$ cat src/rtl/booth_mac_pkg.sv
// booth_mac_pkg: shared types and constants for the Booth MAC accumulator back end.
//   state_e          - frame FSM states
//   TREE_PROD_W      - width of the multiplier tree product
//   DEF_ACC_W        - default accumulator width
//   sat_max/sat_min  - signed extreme values for a width, returned sign-extended to 64 bits
package booth_mac_pkg;

  typedef enum logic [1:0] {
    IDLE  = 2'd0,
    ACCUM = 2'd1,
    HOLD  = 2'd2
  } state_e;

  localparam int unsigned TREE_PROD_W = 20;
  localparam int unsigned DEF_ACC_W   = 24;

  // Largest signed value representable in w bits (w <= 64).
  function automatic logic [63:0] sat_max(input int unsigned w);
    sat_max = (64'd1 << (w - 1)) - 64'd1;
  endfunction

  // Most negative signed value in w bits, sign-extended to 64 bits.
  function automatic logic [63:0] sat_min(input int unsigned w);
    sat_min = ~sat_max(w);
  endfunction

endpackage

$ cat src/rtl/booth_mac_acc_sat_add.sv
// sat_add: combinational signed saturating adder.
//   a, b - W-bit two's-complement operands
//   sum  - a + b clamped to the signed W-bit range
//   ovf  - high when the clamp was applied
module sat_add
  import booth_mac_pkg::*;
#(
  parameter int unsigned W = DEF_ACC_W
) (
  input  logic [W-1:0] a,
  input  logic [W-1:0] b,
  output logic [W-1:0] sum,
  output logic         ovf
);

  localparam logic [63:0] MaxVal = sat_max(W);
  localparam logic [63:0] MinVal = sat_min(W);

  logic [W:0] wide;

  // One guard bit is enough: the sum of two W-bit values always fits in W+1 bits.
  assign wide = {a[W-1], a} + {b[W-1], b};

  always_comb begin
    sum = wide[W-1:0];
    ovf = 1'b0;
    if (wide[W] != wide[W-1]) begin
      ovf = 1'b1;
      sum = wide[W] ? MinVal[W-1:0] : MaxVal[W-1:0];
    end
  end

endmodule

$ cat src/rtl/booth_mac_acc.sv
// booth_mac_acc: frame-based signed saturating multiply-accumulate back end.
//   clk, rst_n           - clock, asynchronous active-low reset
//   flush                - synchronous abort of the current frame (top priority)
//   in_valid/in_ready    - product beat handshake; in_prod is the signed product, in_last ends frame
//   out_valid/out_ready  - frame result handshake
//   out_acc              - saturated frame sum
//   out_sat              - saturation occurred somewhere in the frame
//   out_cnt              - beats in the frame, saturating at all-ones
module booth_mac_acc
  import booth_mac_pkg::*;
#(
  parameter int unsigned PROD_W = TREE_PROD_W,
  parameter int unsigned ACC_W  = DEF_ACC_W,
  parameter int unsigned CNT_W  = 8
) (
  input  logic              clk,
  input  logic              rst_n,
  input  logic              flush,
  input  logic              in_valid,
  output logic              in_ready,
  input  logic [PROD_W-1:0] in_prod,
  input  logic              in_last,
  output logic              out_valid,
  input  logic              out_ready,
  output logic [ACC_W-1:0]  out_acc,
  output logic              out_sat,
  output logic [CNT_W-1:0]  out_cnt
);

  state_e             state_q, state_d;
  logic [ACC_W-1:0]   acc_q, acc_d;
  logic               sat_q, sat_d;
  logic [CNT_W-1:0]   cnt_q, cnt_d;

  logic [ACC_W-1:0]   prod_ext;
  logic [ACC_W-1:0]   add_sum;
  logic               add_ovf;
  logic               in_xfer;
  logic               out_xfer;

  assign prod_ext = ACC_W'($signed(in_prod));
  // A beat arriving with flush is dropped even though in_ready may be high.
  assign in_xfer  = in_valid & in_ready & ~flush;
  assign out_xfer = out_valid & out_ready;

  sat_add #(
    .W (ACC_W)
  ) u_sat_add (
    .a   (acc_q),
    .b   (prod_ext),
    .sum (add_sum),
    .ovf (add_ovf)
  );

  // State register.
  always_ff @(posedge clk or negedge rst_n) begin
    if (!rst_n) begin
      state_q <= IDLE;
    end else begin
      state_q <= state_d;
    end
  end

  // Next-state logic.
  always_comb begin
    state_d = state_q;
    unique case (state_q)
      IDLE, ACCUM: if (in_xfer) state_d = in_last ? HOLD : ACCUM;
      HOLD:        if (out_xfer) state_d = IDLE;
      default:     state_d = IDLE;
    endcase
    if (flush) state_d = IDLE;
  end

  // Outputs depend on registered state only, so out_ready never reaches in_ready.
  always_comb begin
    in_ready  = (state_q != HOLD);
    out_valid = (state_q == HOLD);
  end

  // Accumulator, sticky saturation flag and beat counter.
  always_comb begin
    acc_d = acc_q;
    sat_d = sat_q;
    cnt_d = cnt_q;
    unique case (state_q)
      IDLE: begin
        if (in_xfer) begin
          acc_d = prod_ext;
          sat_d = 1'b0;
          cnt_d = CNT_W'(1);
        end
      end
      ACCUM: begin
        if (in_xfer) begin
          acc_d = add_sum;
          sat_d = sat_q | add_ovf;
          if (cnt_q != {CNT_W{1'b1}}) cnt_d = cnt_q + CNT_W'(1);
        end
      end
      HOLD: begin
        if (out_xfer) begin
          acc_d = '0;
          sat_d = 1'b0;
          cnt_d = '0;
        end
      end
      default: begin
        acc_d = '0;
        sat_d = 1'b0;
        cnt_d = '0;
      end
    endcase
    if (flush) begin
      acc_d = '0;
      sat_d = 1'b0;
      cnt_d = '0;
    end
  end

  always_ff @(posedge clk or negedge rst_n) begin
    if (!rst_n) begin
      acc_q <= '0;
      sat_q <= 1'b0;
      cnt_q <= '0;
    end else begin
      acc_q <= acc_d;
      sat_q <= sat_d;
      cnt_q <= cnt_d;
    end
  end

  // Frame registers double as the output registers; out_valid qualifies them.
  assign out_acc = acc_q;
  assign out_sat = sat_q;
  assign out_cnt = cnt_q;

endmodule
$ cat config.mk
export PLATFORM = asap7
export DESIGN_NAME = booth_mac_acc
export DESIGN_NICKNAME = d
export VERILOG_FILES = /design/src/rtl/booth_mac_pkg.sv /design/src/rtl/booth_mac_acc_sat_add.sv /design/src/rtl/booth_mac_acc.sv
export SDC_FILE = /design/constraint.sdc
export NUM_CORES = 1
export LEC_CHECK = 0
export BUFFER_PORTS_ARGS = -buffer_cell BUFx4_ASAP7_75t_R
export CORE_UTILIZATION = 35
export CORNER = BC
export DETAILED_ROUTE_END_ITERATION = 16
export MAX_ROUTING_LAYER = M5
export SETUP_SLACK_MARGIN = 2.0
export SLEW_MARGIN = 20
export SYNTH_ARGS = -nofsm -noshare
export SYNTH_HDL_FRONTEND = slang
export SYNTH_SLANG_ARGS = --single-unit
$ cat constraint.sdc
# times in ps, capacitances in fF
create_clock -name clk -period 510 [get_ports clk]
set_input_delay 25.5 -clock clk [delete_from_list [all_inputs] [get_ports clk]]
set_output_delay 25.5 -clock clk [all_outputs]
set_load 1 [all_outputs]
==> reports/results.ini, run 1 <==
[logic_synthesis]
synth_cells=467
synth.top_cell.area_share_pct=23.9
synth_cell_types=39
ys_top_cells_by_area=DFFASRHQNx1 (24%), XNOR2x2 (7.5%), AO21x1 (6.3%), OA21x2 (5.5%), INVx1 (4.8%)
syn_area_um2=55.5
ys_seq_area_share_pct=23.9
yosys_warnings=1
yosysMostFrequentCell=INVx1
synth_largest_area_cell=DFFASRHQNx1
synth_common_cells=INVx1 (61), AO21x1 (40), DFFASRHQNx1 (35)
syn_area_per_cell_um2=0.119
synth_seq_cells=35
synth_async_sr_flop_share_pct=100
synthFlopType=DFFASRHQNx1

[global_route]
grt_first_pass_wirelength_um=2190
grt_max_degree=36
overflow=0
track_usage_pct=10.5
grt_pass1_vias=4389

[power_and_ir_drop]
peakVddDrop_mv=1.66
switching_share_pct=42.4
p_per_area_mw_per_mm2=7320
p_int_uw=278
p_comb_share_pct=62.3
power.switching_uw=205
seq_power_share_pct=22.7
p_leak_uw=0.0390
clkPwrFrac_pct=15.0

[critical_path]
crit_path_max_fanout=8
max_stage_delay_ps=62
cp.required_ps=541
start_kind=flop
path_class=flop to flop
path_buf_inv=3
worst_path_max_delay_cell=DFFASRHQNx1
r2r_slack_ps=17
cp-end-kind=flop
crit_family=compound AO/OA/AOI/OAI gates
path_common_cell=OA211x2
cp_data_arrival_time_ps=524
crit_chain=INVx5 > AND2x4 > OA211x2 > OR5x1 > AND4x1 > OA211x2 > OA21x2 > AO221x1 > AO21x1 > OA21x2 > OAI22x1 > FAx1 > BUFx3 > AND2x2 > AO21x1 > BUFx3 > OR4x1 > OA211x2 > AO31x2 > AND3x2

[cells_and_area]
layout.cells.non_filler=651
nFillCells=857
stdcell_area_um2=65.9
multi_input_area_um2=37.5
seq_area_um2=13.3
utilization_pct=42.4
diodes=0
fin_nets=586
drive_gt1_share_pct=38.5
syn_to_final_growth_pct=18.8

[detailed_routing]
viasPerCell=7.22
firstDrtPassIters=4
drc=0
wire_per_inst_um=2.12
ant_nets=0
drtIter0Drc=98
routed_wl_um=1380
routed-via-count=4701

[clock_network]
cts_inserted_buffers=5
cts.sinks=35
cts_buffer_depth=2
root_buffer=BUFx4
clk_latency_ps=44
clk_pin_slew_worst_paths_ps=20
htree_levels=2
cts.repair.resized=0
cts_tree=done

[timing]
setup_slack_ps=17.5
setup_viol=0
fin_crit_sh_pct=96.6
period_needed_ps=493
tightest_slew_ps=135
slew_headroom_pct=57.7
rsz0062_at_grt=false
slew_viol_final=0
tns_ps=0
fmax_mhz=2030
skew_ps=3.56
finalHoldViolCount=0

[floorplan]
die_w_um=14.6
initial_core_util_pct=35.6
core_um2=156
ios=61
die_h_um=14.6
fp.dieArea_um2=213
fp-row-count=46

[place]
dpl_worst_slack_ps=11.4
gp_congestion=0.596
dpl-instance-area_um2=64.6
io_buffers=60
placedCellCount=637
hpwl_um=1050

[run]
cap_violations=0

[run_status]
status=finished clean

[hold_path]
hold_class=primary input to flop

## routing by layer
layer	vias to the layer above	share of wire (%)	wire length (µm)	global-route usage [%]
M1	1790	-	-	-
M2	2630	41	560	18.9
M3	234	49	668	15.9
M4	47	7.8	108	2.36
M5	0	3.0	41	1.95
M6	0	0	0	-
M7	-	0	0	-
## repair_timing
action,CTS,global route
setup buffers,0,4
hold buffers,2,0
endpoints found under the setup margin,0,4
hold endpoints to repair,36,0
## metrics by stage
step,power [µW],hold slack [ps]
finish,483,1.35
global route,502,1.21
CTS,482,0.122
detailed placement,408,39.3
global placement,407,39.0
floorplan,350,8.60
## logic make-up after synthesis
kind of cell | share of synthesized area (%)
buffers and inverters | 8.46
DFF | 23.9
other | 0.0789
and+or+nand+nor | 24.9
adders and majority gates | 3.34
AOI/OAI and AO/OA | 30.7
xor gates and xnor gates | 8.68
## area by class of cell
cell class / instances / area share, %
flip-flops and latches: 35 / 20.1
clock buffers: 5 / 0.774
well taps: 92 / 4.07
repair buffers: 73 / 11.0
multi-input cells: 343 / 56.8
clock inverters: 3 / 0.420
inverters: 65 / 4.47
tie cells: 35 / 2.32
## cell usage in the layout, fill, tap and decap left out, types with 9 or more instances in the layout
cell type    synthesis  routed
OA211x2             17      17
DFFASRHQNx1         35      35
AO221x1              9       9
AND2x2              26      26
OR3x1               26      26
XNOR2x2             26      26
NAND2x1             29      29
AND3x1              28      28
AO21x1              40      40
INVx1               61      61
OR2x2                9       9
NOR2x1              10      10
AOI21x1             14      14
MAJx2               11      11
OAI21x1             10      10
BUFx4                0      65
TIEHIx1              1      35
OA21x2              30      30
BUFx3                0      11
## worst reg2reg max path, delay by kind of cell (launching register included)
family / cells / stage delay (ps)
fa+ha+maj: 1 / 42
simple gates: 6 / 119
buf+inv: 3 / 54
compound gates: 10 / 204
flops: 1 / 62
## sequential cells by signal (all words and copies together) (netlist names)
register,cells
out_acc,24
out_cnt,8
state_q,2
out_sat,1
## path summary, 6_finish.rpt
kind	startpoint	to	cells past startpoint
max reg2reg	out_acc[2]	out_acc[19]	20
max	out_acc[2]	out_acc[19]	20
min	in_valid	state_q[0]	3
min in group asynchronous	rst_n	out_cnt[2]	2
min reg2reg	out_acc[23]	out_acc[23]	1
max in group asynchronous	rst_n	out_acc[10]	2
## power groups by stage
stage          registers (µW)  clock network, µW  logic, µW
2_1_floorplan             105                  0        246
3_3_place_gp              111                  0        296
3_5_place_dp              112                  0        296
4_1_cts                   110               74.5        298
5_1_grt                   111               77.4        314
6_report                  110               72.5        301
(Power assumes the default switching activity.)
==> run 2: changes to the inputs <==
--- a/config.mk
+++ b/config.mk
@@ -6,7 +6,7 @@
 export NUM_CORES = 1
 export LEC_CHECK = 0
 export BUFFER_PORTS_ARGS = -buffer_cell BUFx4_ASAP7_75t_R
-export CORE_UTILIZATION = 35
+export CORE_UTILIZATION = 29
 export CORNER = BC
 export DETAILED_ROUTE_END_ITERATION = 16
 export MAX_ROUTING_LAYER = M5
==> run 2 against run 1 <==
  * First-iteration DRC count increased by 18%
  * Largest power group unchanged
  * Maximum frequency decreased by 0.50%
  * Critical endpoint unchanged
  * Sequential power about the same
  * Highest routed layer unchanged
  * Largest cell class unchanged
  * Flip-flop and latch count unchanged
  * Combinational power about the same
==> reports/results.ini, run 2 (synthesis results as in run 1) <==
[clock_network]
htree_levels=2  ; unchanged
clk_pin_slew_worst_paths_ps=18  ; -2 ps
cts.sinks=35  ; unchanged
root_buffer=BUFx4
clk_latency_ps=43  ; about the same
cts_inserted_buffers=5  ; unchanged
cts_tree=done
cts_buffer_depth=2  ; unchanged

[timing]
tns_ps=0  ; unchanged
skew_ps=2.72  ; -0.838 ps
fmax_mhz=2020  ; -0.50%
tightest_slew_ps=134  ; -1.75 ps
rsz0062_at_grt=false
slew_headroom_pct=58.2  ; +0.55 points
finalHoldViolCount=0  ; unchanged
setup_viol=0  ; unchanged
setup_slack_ps=15.0  ; -2.45 ps
period_needed_ps=495  ; +2.45 ps
slew_viol_final=0  ; unchanged
fin_crit_sh_pct=97.1  ; +0.48 points

[detailed_routing]
wire_per_inst_um=2.16  ; +2.3%
viasPerCell=7.25  ; +0.40%
routed_wl_um=1410  ; +2.5%
routed-via-count=4727  ; +0.55%
route.layer.m2.wl_um=568  ; +1.4%
m3_length_um=696  ; +4.2%
m4_length_um=105  ; -2.8%
drc=0  ; unchanged
firstDrtPassIters=4  ; unchanged
drtIter0Drc=116  ; +18%
ant_nets=0  ; unchanged

[global_route]
grt_max_degree=36  ; unchanged
grt_first_pass_wirelength_um=2210  ; +0.96%
gr-max-usage-layer=M2
track_usage_pct=8.96  ; -1.5 points
m3_usage_pct=14.0  ; -1.9 points
grt_pass1_vias=4402  ; +0.30%
globalRoutem2Util_pct=16.2  ; -2.7 points
overflow=0  ; unchanged
m4_usage_pct=1.61  ; -0.75 points

[critical_path]
timing.rr.end=out_acc[19]
start_kind=flop
cp-end-kind=flop
path_class=flop to flop
cp_data_arrival_time_ps=525  ; about the same
reg2reg_depth=20  ; unchanged
worst_path_max_delay_cell=DFFASRHQNx1
crit_path_max_fanout=7  ; -1
crit_start=out_acc[2]
r2r_slack_ps=15  ; -2 ps
cp.required_ps=540  ; about the same
crit_chain=INVx5 > AND2x4 > OA211x2 > OR5x1 > AND4x1 > OA211x2 > OA21x2 > AO221x1 > AO21x1 > OA21x2 > OAI22x1 > FAx1 > BUFx3 > AND2x2 > AO21x1 > AO21x2 > OR4x1 > AO21x1 > OA21x2 > AND3x2
rr_startpoint=out_acc[2]
max_stage_delay_ps=62  ; about the same
critPathCapture=out_acc[19]

[cells_and_area]
diodes=0  ; unchanged
layout_commonest_cell=BUFx4
largest_reg_flops=24  ; unchanged
seq_area_um2=13.3  ; unchanged
nFillCells=941  ; +9.8%
multi_input_area_um2=37.5  ; about the same
drive_gt1_share_pct=37.9  ; -0.60 points
fin_nets=579  ; -1.2%
layout_common_cells=BUFx4 (65), INVx1 (61), AO21x1 (39), DFFASRHQNx1 (35), TIEHIx1 (35)
syn_to_final_growth_pct=18.4

[floorplan]
fp-row-count=50  ; +8.7%
ios=61  ; unchanged
die_h_um=15.8  ; +8.5%
initial_core_util_pct=29.8  ; -5.8 points
core_um2=186  ; +19%
die_w_um=15.8  ; +8.5%
fp.dieArea_um2=251  ; +18%

[place]
dpl_worst_slack_ps=18.9  ; +7.53 ps
hpwl_um=1080  ; +2.7%
io_buffers=60  ; unchanged
gp_congestion=0.587  ; -1.5%

[hold_path]
hold_class=primary input to flop

[run]
cap_violations=0  ; unchanged

[power_and_ir_drop]
peakVddDrop_mv=2.09  ; +26%
p_leak_uw=0.0387  ; -0.80%
finalPower_uw=489  ; +1.4%
p_per_area_mw_per_mm2=7450  ; +1.7%

[run_status]
status=finished clean

## run 2: final cells by class
class	count	area share, %
clock buffers	6	1.13
clock inverters	2	0.266
inverters	65	4.48
multi-input cells	343	57.0
flip-flops and latches	35	20.2
well taps	100	4.44
tie cells	35	2.33
repair buffers	66	10.1
## run 2: critical path: cells and delay by family, from the launching register on
| kind | cells | cell delay (ps) |
|---|---|---|
| buffers and inverters | 2 | 32 |
| DFF | 1 | 62 |
| AOI/OAI and AO/OA | 11 | 217 |
| and+or+nand+nor | 6 | 118 |
| adders and majority gates | 1 | 50 |
## run 2: layer usage
layer / part of all wire, % / vias up
M3: 49 / 240
M5: 2.9 / 0
M7: 0 / -
M4: 7.4 / 37
M6: 0 / 0
M2: 40 / 2674
M1: - / 1776
## run 2: worst min-delay path by stage
| stage | from | endpoint | cells past startpoint |
|---|---|---|---|
| 2_1_floorplan | rst_n | out_acc[0] | 0 |
| 3_3_place_gp | out_acc[23] | out_acc[23] | 1 |
| 3_5_place_dp | out_acc[23] | out_acc[23] | 1 |
| 4_1_cts | in_last | state_q[0] | 3 |
| 5_1_grt | in_last | state_q[0] | 3 |
| 6_report | in_last | state_q[0] | 3 |
## run 2: per-stage QoR
stage	util, %	area (µm²)	hold slack, ps	instances
finish	35.3	65.7	2.21	652
global route	35.3	65.7	0.299	652
CTS	35.3	65.6	1.15	651
detailed placement	34.7	64.6	39.7	642
global placement	34.7	64.6	39.2	642
floorplan	-	56.9	8.60	501
## run 2: power breakdown
part / leakage (µW) / switching (µW) / internal, µW
logic: 0.0342 / 141 / 157
clock network: 0.000739 / 42.6 / 39.2
registers: 0.00378 / 19.3 / 90.7
## run 2: timing repair
item | CTS | global route
setup buffers | 0 | 1
hold endpoints to repair | 35 | 0
hold buffers | 1 | 0
setup endpoints to repair | 0 | 3
gates resized for setup | 0 | 1
==> run 3: changes to the inputs <==
==> constraint.sdc (replaced) <==
# times in ps, capacitances in fF
create_clock -name clk -period 510 [get_ports clk]
set_input_delay 102 -clock clk [delete_from_list [all_inputs] [get_ports clk]]
set_output_delay 102 -clock clk [all_outputs]
set_load 1 [all_outputs]
==> run 3 against run 2 <==
  * Utilization increased by 1.2 points
  * Sequential share of layout area decreased by 0.64 points
  * Final cell count increased by 3.8%
  * Power decreased by 0.31%
  * Flip-flop and latch count unchanged
  * Setup slack improved by 6.7 ps
  * Worst hold slack improved by 39 ps
  * Via count increased by 3.1%
  * Clock-buffer cell count decreased by 1
  * Combinational power increased by 4%
  * Clock power decreased by 15%
  * Largest power group unchanged
==> reports/results.ini, run 3 (synthesis results as in run 1) <==
[clock_network]
htree_levels=2  ; unchanged
root_buffer=BUFx4
cts.repair.resized=0  ; unchanged
clk_pin_slew_worst_paths_ps=19  ; about the same
cts_tree=done
clk_latency_ps=43  ; about the same
cts_buffer_depth=2  ; unchanged
cts_inserted_buffers=5  ; unchanged
hold_buffers=0  ; -1
cts_setup_buffers=0  ; unchanged
cts.sinks=35  ; unchanged

[power_and_ir_drop]
p_int_uw=284  ; -0.96%
p_per_area_mw_per_mm2=7190  ; -3.5%
switching_share_pct=41.8  ; +0.38 points
seq_power_share_pct=22.6  ; about the same
peakVddDrop_mv=1.52  ; -27%
finalPower_uw=488  ; -0.31%
p_comb_share_pct=63.3  ; +2.5 points
power.switching_uw=204  ; +0.61%
p_leak_uw=0.0408  ; +5.5%
clkPwrFrac_pct=14.2  ; -2.5 points

[floorplan]
initial_core_util_pct=29.8  ; unchanged
ios=61  ; unchanged
core_um2=186  ; unchanged
die_w_um=15.8  ; unchanged
fp-row-count=50  ; unchanged
die_h_um=15.8  ; unchanged
fp.dieArea_um2=251  ; unchanged

[run]
cap_violations=0  ; unchanged

[detailed_routing]
drc=0  ; unchanged
routed-via-count=4872  ; +3.1%
wire_per_inst_um=2.09  ; -3.5%
routed_wl_um=1410  ; +0.21%
viasPerCell=7.20  ; -0.74%
drtIter0Drc=124  ; +6.9%
firstDrtPassIters=4  ; unchanged
ant_nets=0  ; unchanged

[run_status]
status=finished clean

[timing]
skew_ps=2.90  ; +0.178 ps
tightest_slew_ps=136  ; +2.54 ps
period_needed_ps=488  ; -6.73 ps
fin_crit_sh_pct=95.7  ; -1.3 points
finalHoldViolCount=0  ; unchanged
setup_slack_ps=21.7  ; +6.73 ps
fin_hold_ws_ps=41.0  ; +38.8 ps
rsz0062_at_grt=false
slew_viol_final=0  ; unchanged
fmax_mhz=2050  ; +1.4%
setup_viol=0  ; unchanged
slew_headroom_pct=57.5  ; -0.79 points

[critical_path]
crit_chain=BUFx4 > INVx1 > AO221x1 > AOI221x1 > OR5x1 > AND4x1 > OA211x2 > OA21x2 > AO221x1 > AO21x1 > OA21x2 > OAI22x1 > FAx1 > BUFx3 > NOR2x1 > OR3x1 > OR5x1 > INVx1 > OR5x1 > OA21x2
reg2reg_depth=18  ; -10%
crit_path_max_fanout=6  ; -1
start_kind=primary input
path_class=primary input to flop
cp.required_ps=541  ; about the same
worst_path_max_delay_cell=FAx1
cp_data_arrival_time_ps=519  ; -6 ps
cp-end-kind=flop
max_stage_delay_ps=42  ; -20 ps

[cells_and_area]
largest_reg_flops=24  ; unchanged
layout_common_cells=BUFx4 (65), INVx1 (61), AO21x1 (39), DFFASRHQNx1 (35), TIEHIx1 (35)
nFillCells=969  ; +3.0%
layout_commonest_cell=BUFx4
utilization_pct=36.5  ; +1.2 points
diodes=0  ; unchanged
layout.cells.non_filler=677  ; +3.8%
drive_gt1_share_pct=40.6  ; +2.7 points
syn_to_final_growth_pct=22.3
fin_nets=604  ; +4.3%

[hold_path]
holdPathStages=1  ; -2
hold_class=flop to flop

[global_route]
m3_usage_pct=13.7  ; -0.29 points
m4_usage_pct=1.99  ; +0.38 points
gr-max-usage-layer=M2
track_usage_pct=8.84  ; -0.12 points
overflow=0  ; unchanged
grt_max_degree=36  ; unchanged
globalRoutem2Util_pct=15.7  ; -0.49 points
grt_first_pass_wirelength_um=2190  ; -0.86%
grt_pass1_vias=4522  ; +2.7%

[place]
hpwl_um=1080  ; +0.11%
placedCellCount=669  ; +4.2%
gp_congestion=0.651  ; +11%
dpl_worst_slack_ps=-19.9  ; -38.7 ps
io_buffers=60  ; unchanged

run 3: path summary, 6_finish.rpt:
kind / start / end / slack (ps)
setup / recovery: in_prod[4] / out_acc[22] / 22
hold / removal: out_acc[23] / out_acc[23] / 41
setup reg to reg: out_acc[2] / out_acc[22] / 33
hold reg to reg: out_acc[23] / out_acc[23] / 41
max in group asynchronous: rst_n / out_acc[2] / 420
min in group asynchronous: rst_n / out_acc[17] / 68
run 3: layout make-up:
class / count / area [µm²] / share of cell area, %
Tie cell: 35 / 1.53 / 2.26
Clock buffer: 5 / 0.510 / 0.752
Inverter: 65 / 2.95 / 4.34
Sequential cell: 35 / 13.3 / 19.6
Clock inverter: 3 / 0.233 / 0.344
Timing Repair Buffer: 91 / 8.89 / 13.1
Tap cell: 100 / 2.92 / 4.30
Multi-Input combinational cell: 343 / 37.5 / 55.3
run 3: through the flow:
step           TNS (ps)  instance area (µm²)
4_1_cts               0                 67.8
3_5_place_dp       -168                 67.1
2_1_floorplan         0                 57.1
6_report              0                 67.8
5_1_grt               0                 67.8
3_3_place_gp      -91.9                 67.1
run 3: layer usage:
layer	wire length, µm	share of wire, %	vias to the layer above
M7	0	0	-
M2	576	41	2730
M4	116	8.2	39
M1	-	-	1826
M3	683	48	277
M6	0	0	0
M5	39	2.8	0
run 3: worst max-delay path, delay by kind of cell:
family,cells,cell delay (ps)
fa+ha+maj,1,42
simple gates,6,140
buf+inv,4,58
compound gates,9,174
run 3: power by group through the flow:
stage | registers [µW] | logic (µW) | clock network (µW)
after global placement | 111 | 306 | 0
after detailed placement | 112 | 307 | 0
final | 110 | 309 | 69.2
after global routing | 111 | 321 | 73.5
after floorplan | 105 | 247 | 0
after CTS | 110 | 308 | 70.7
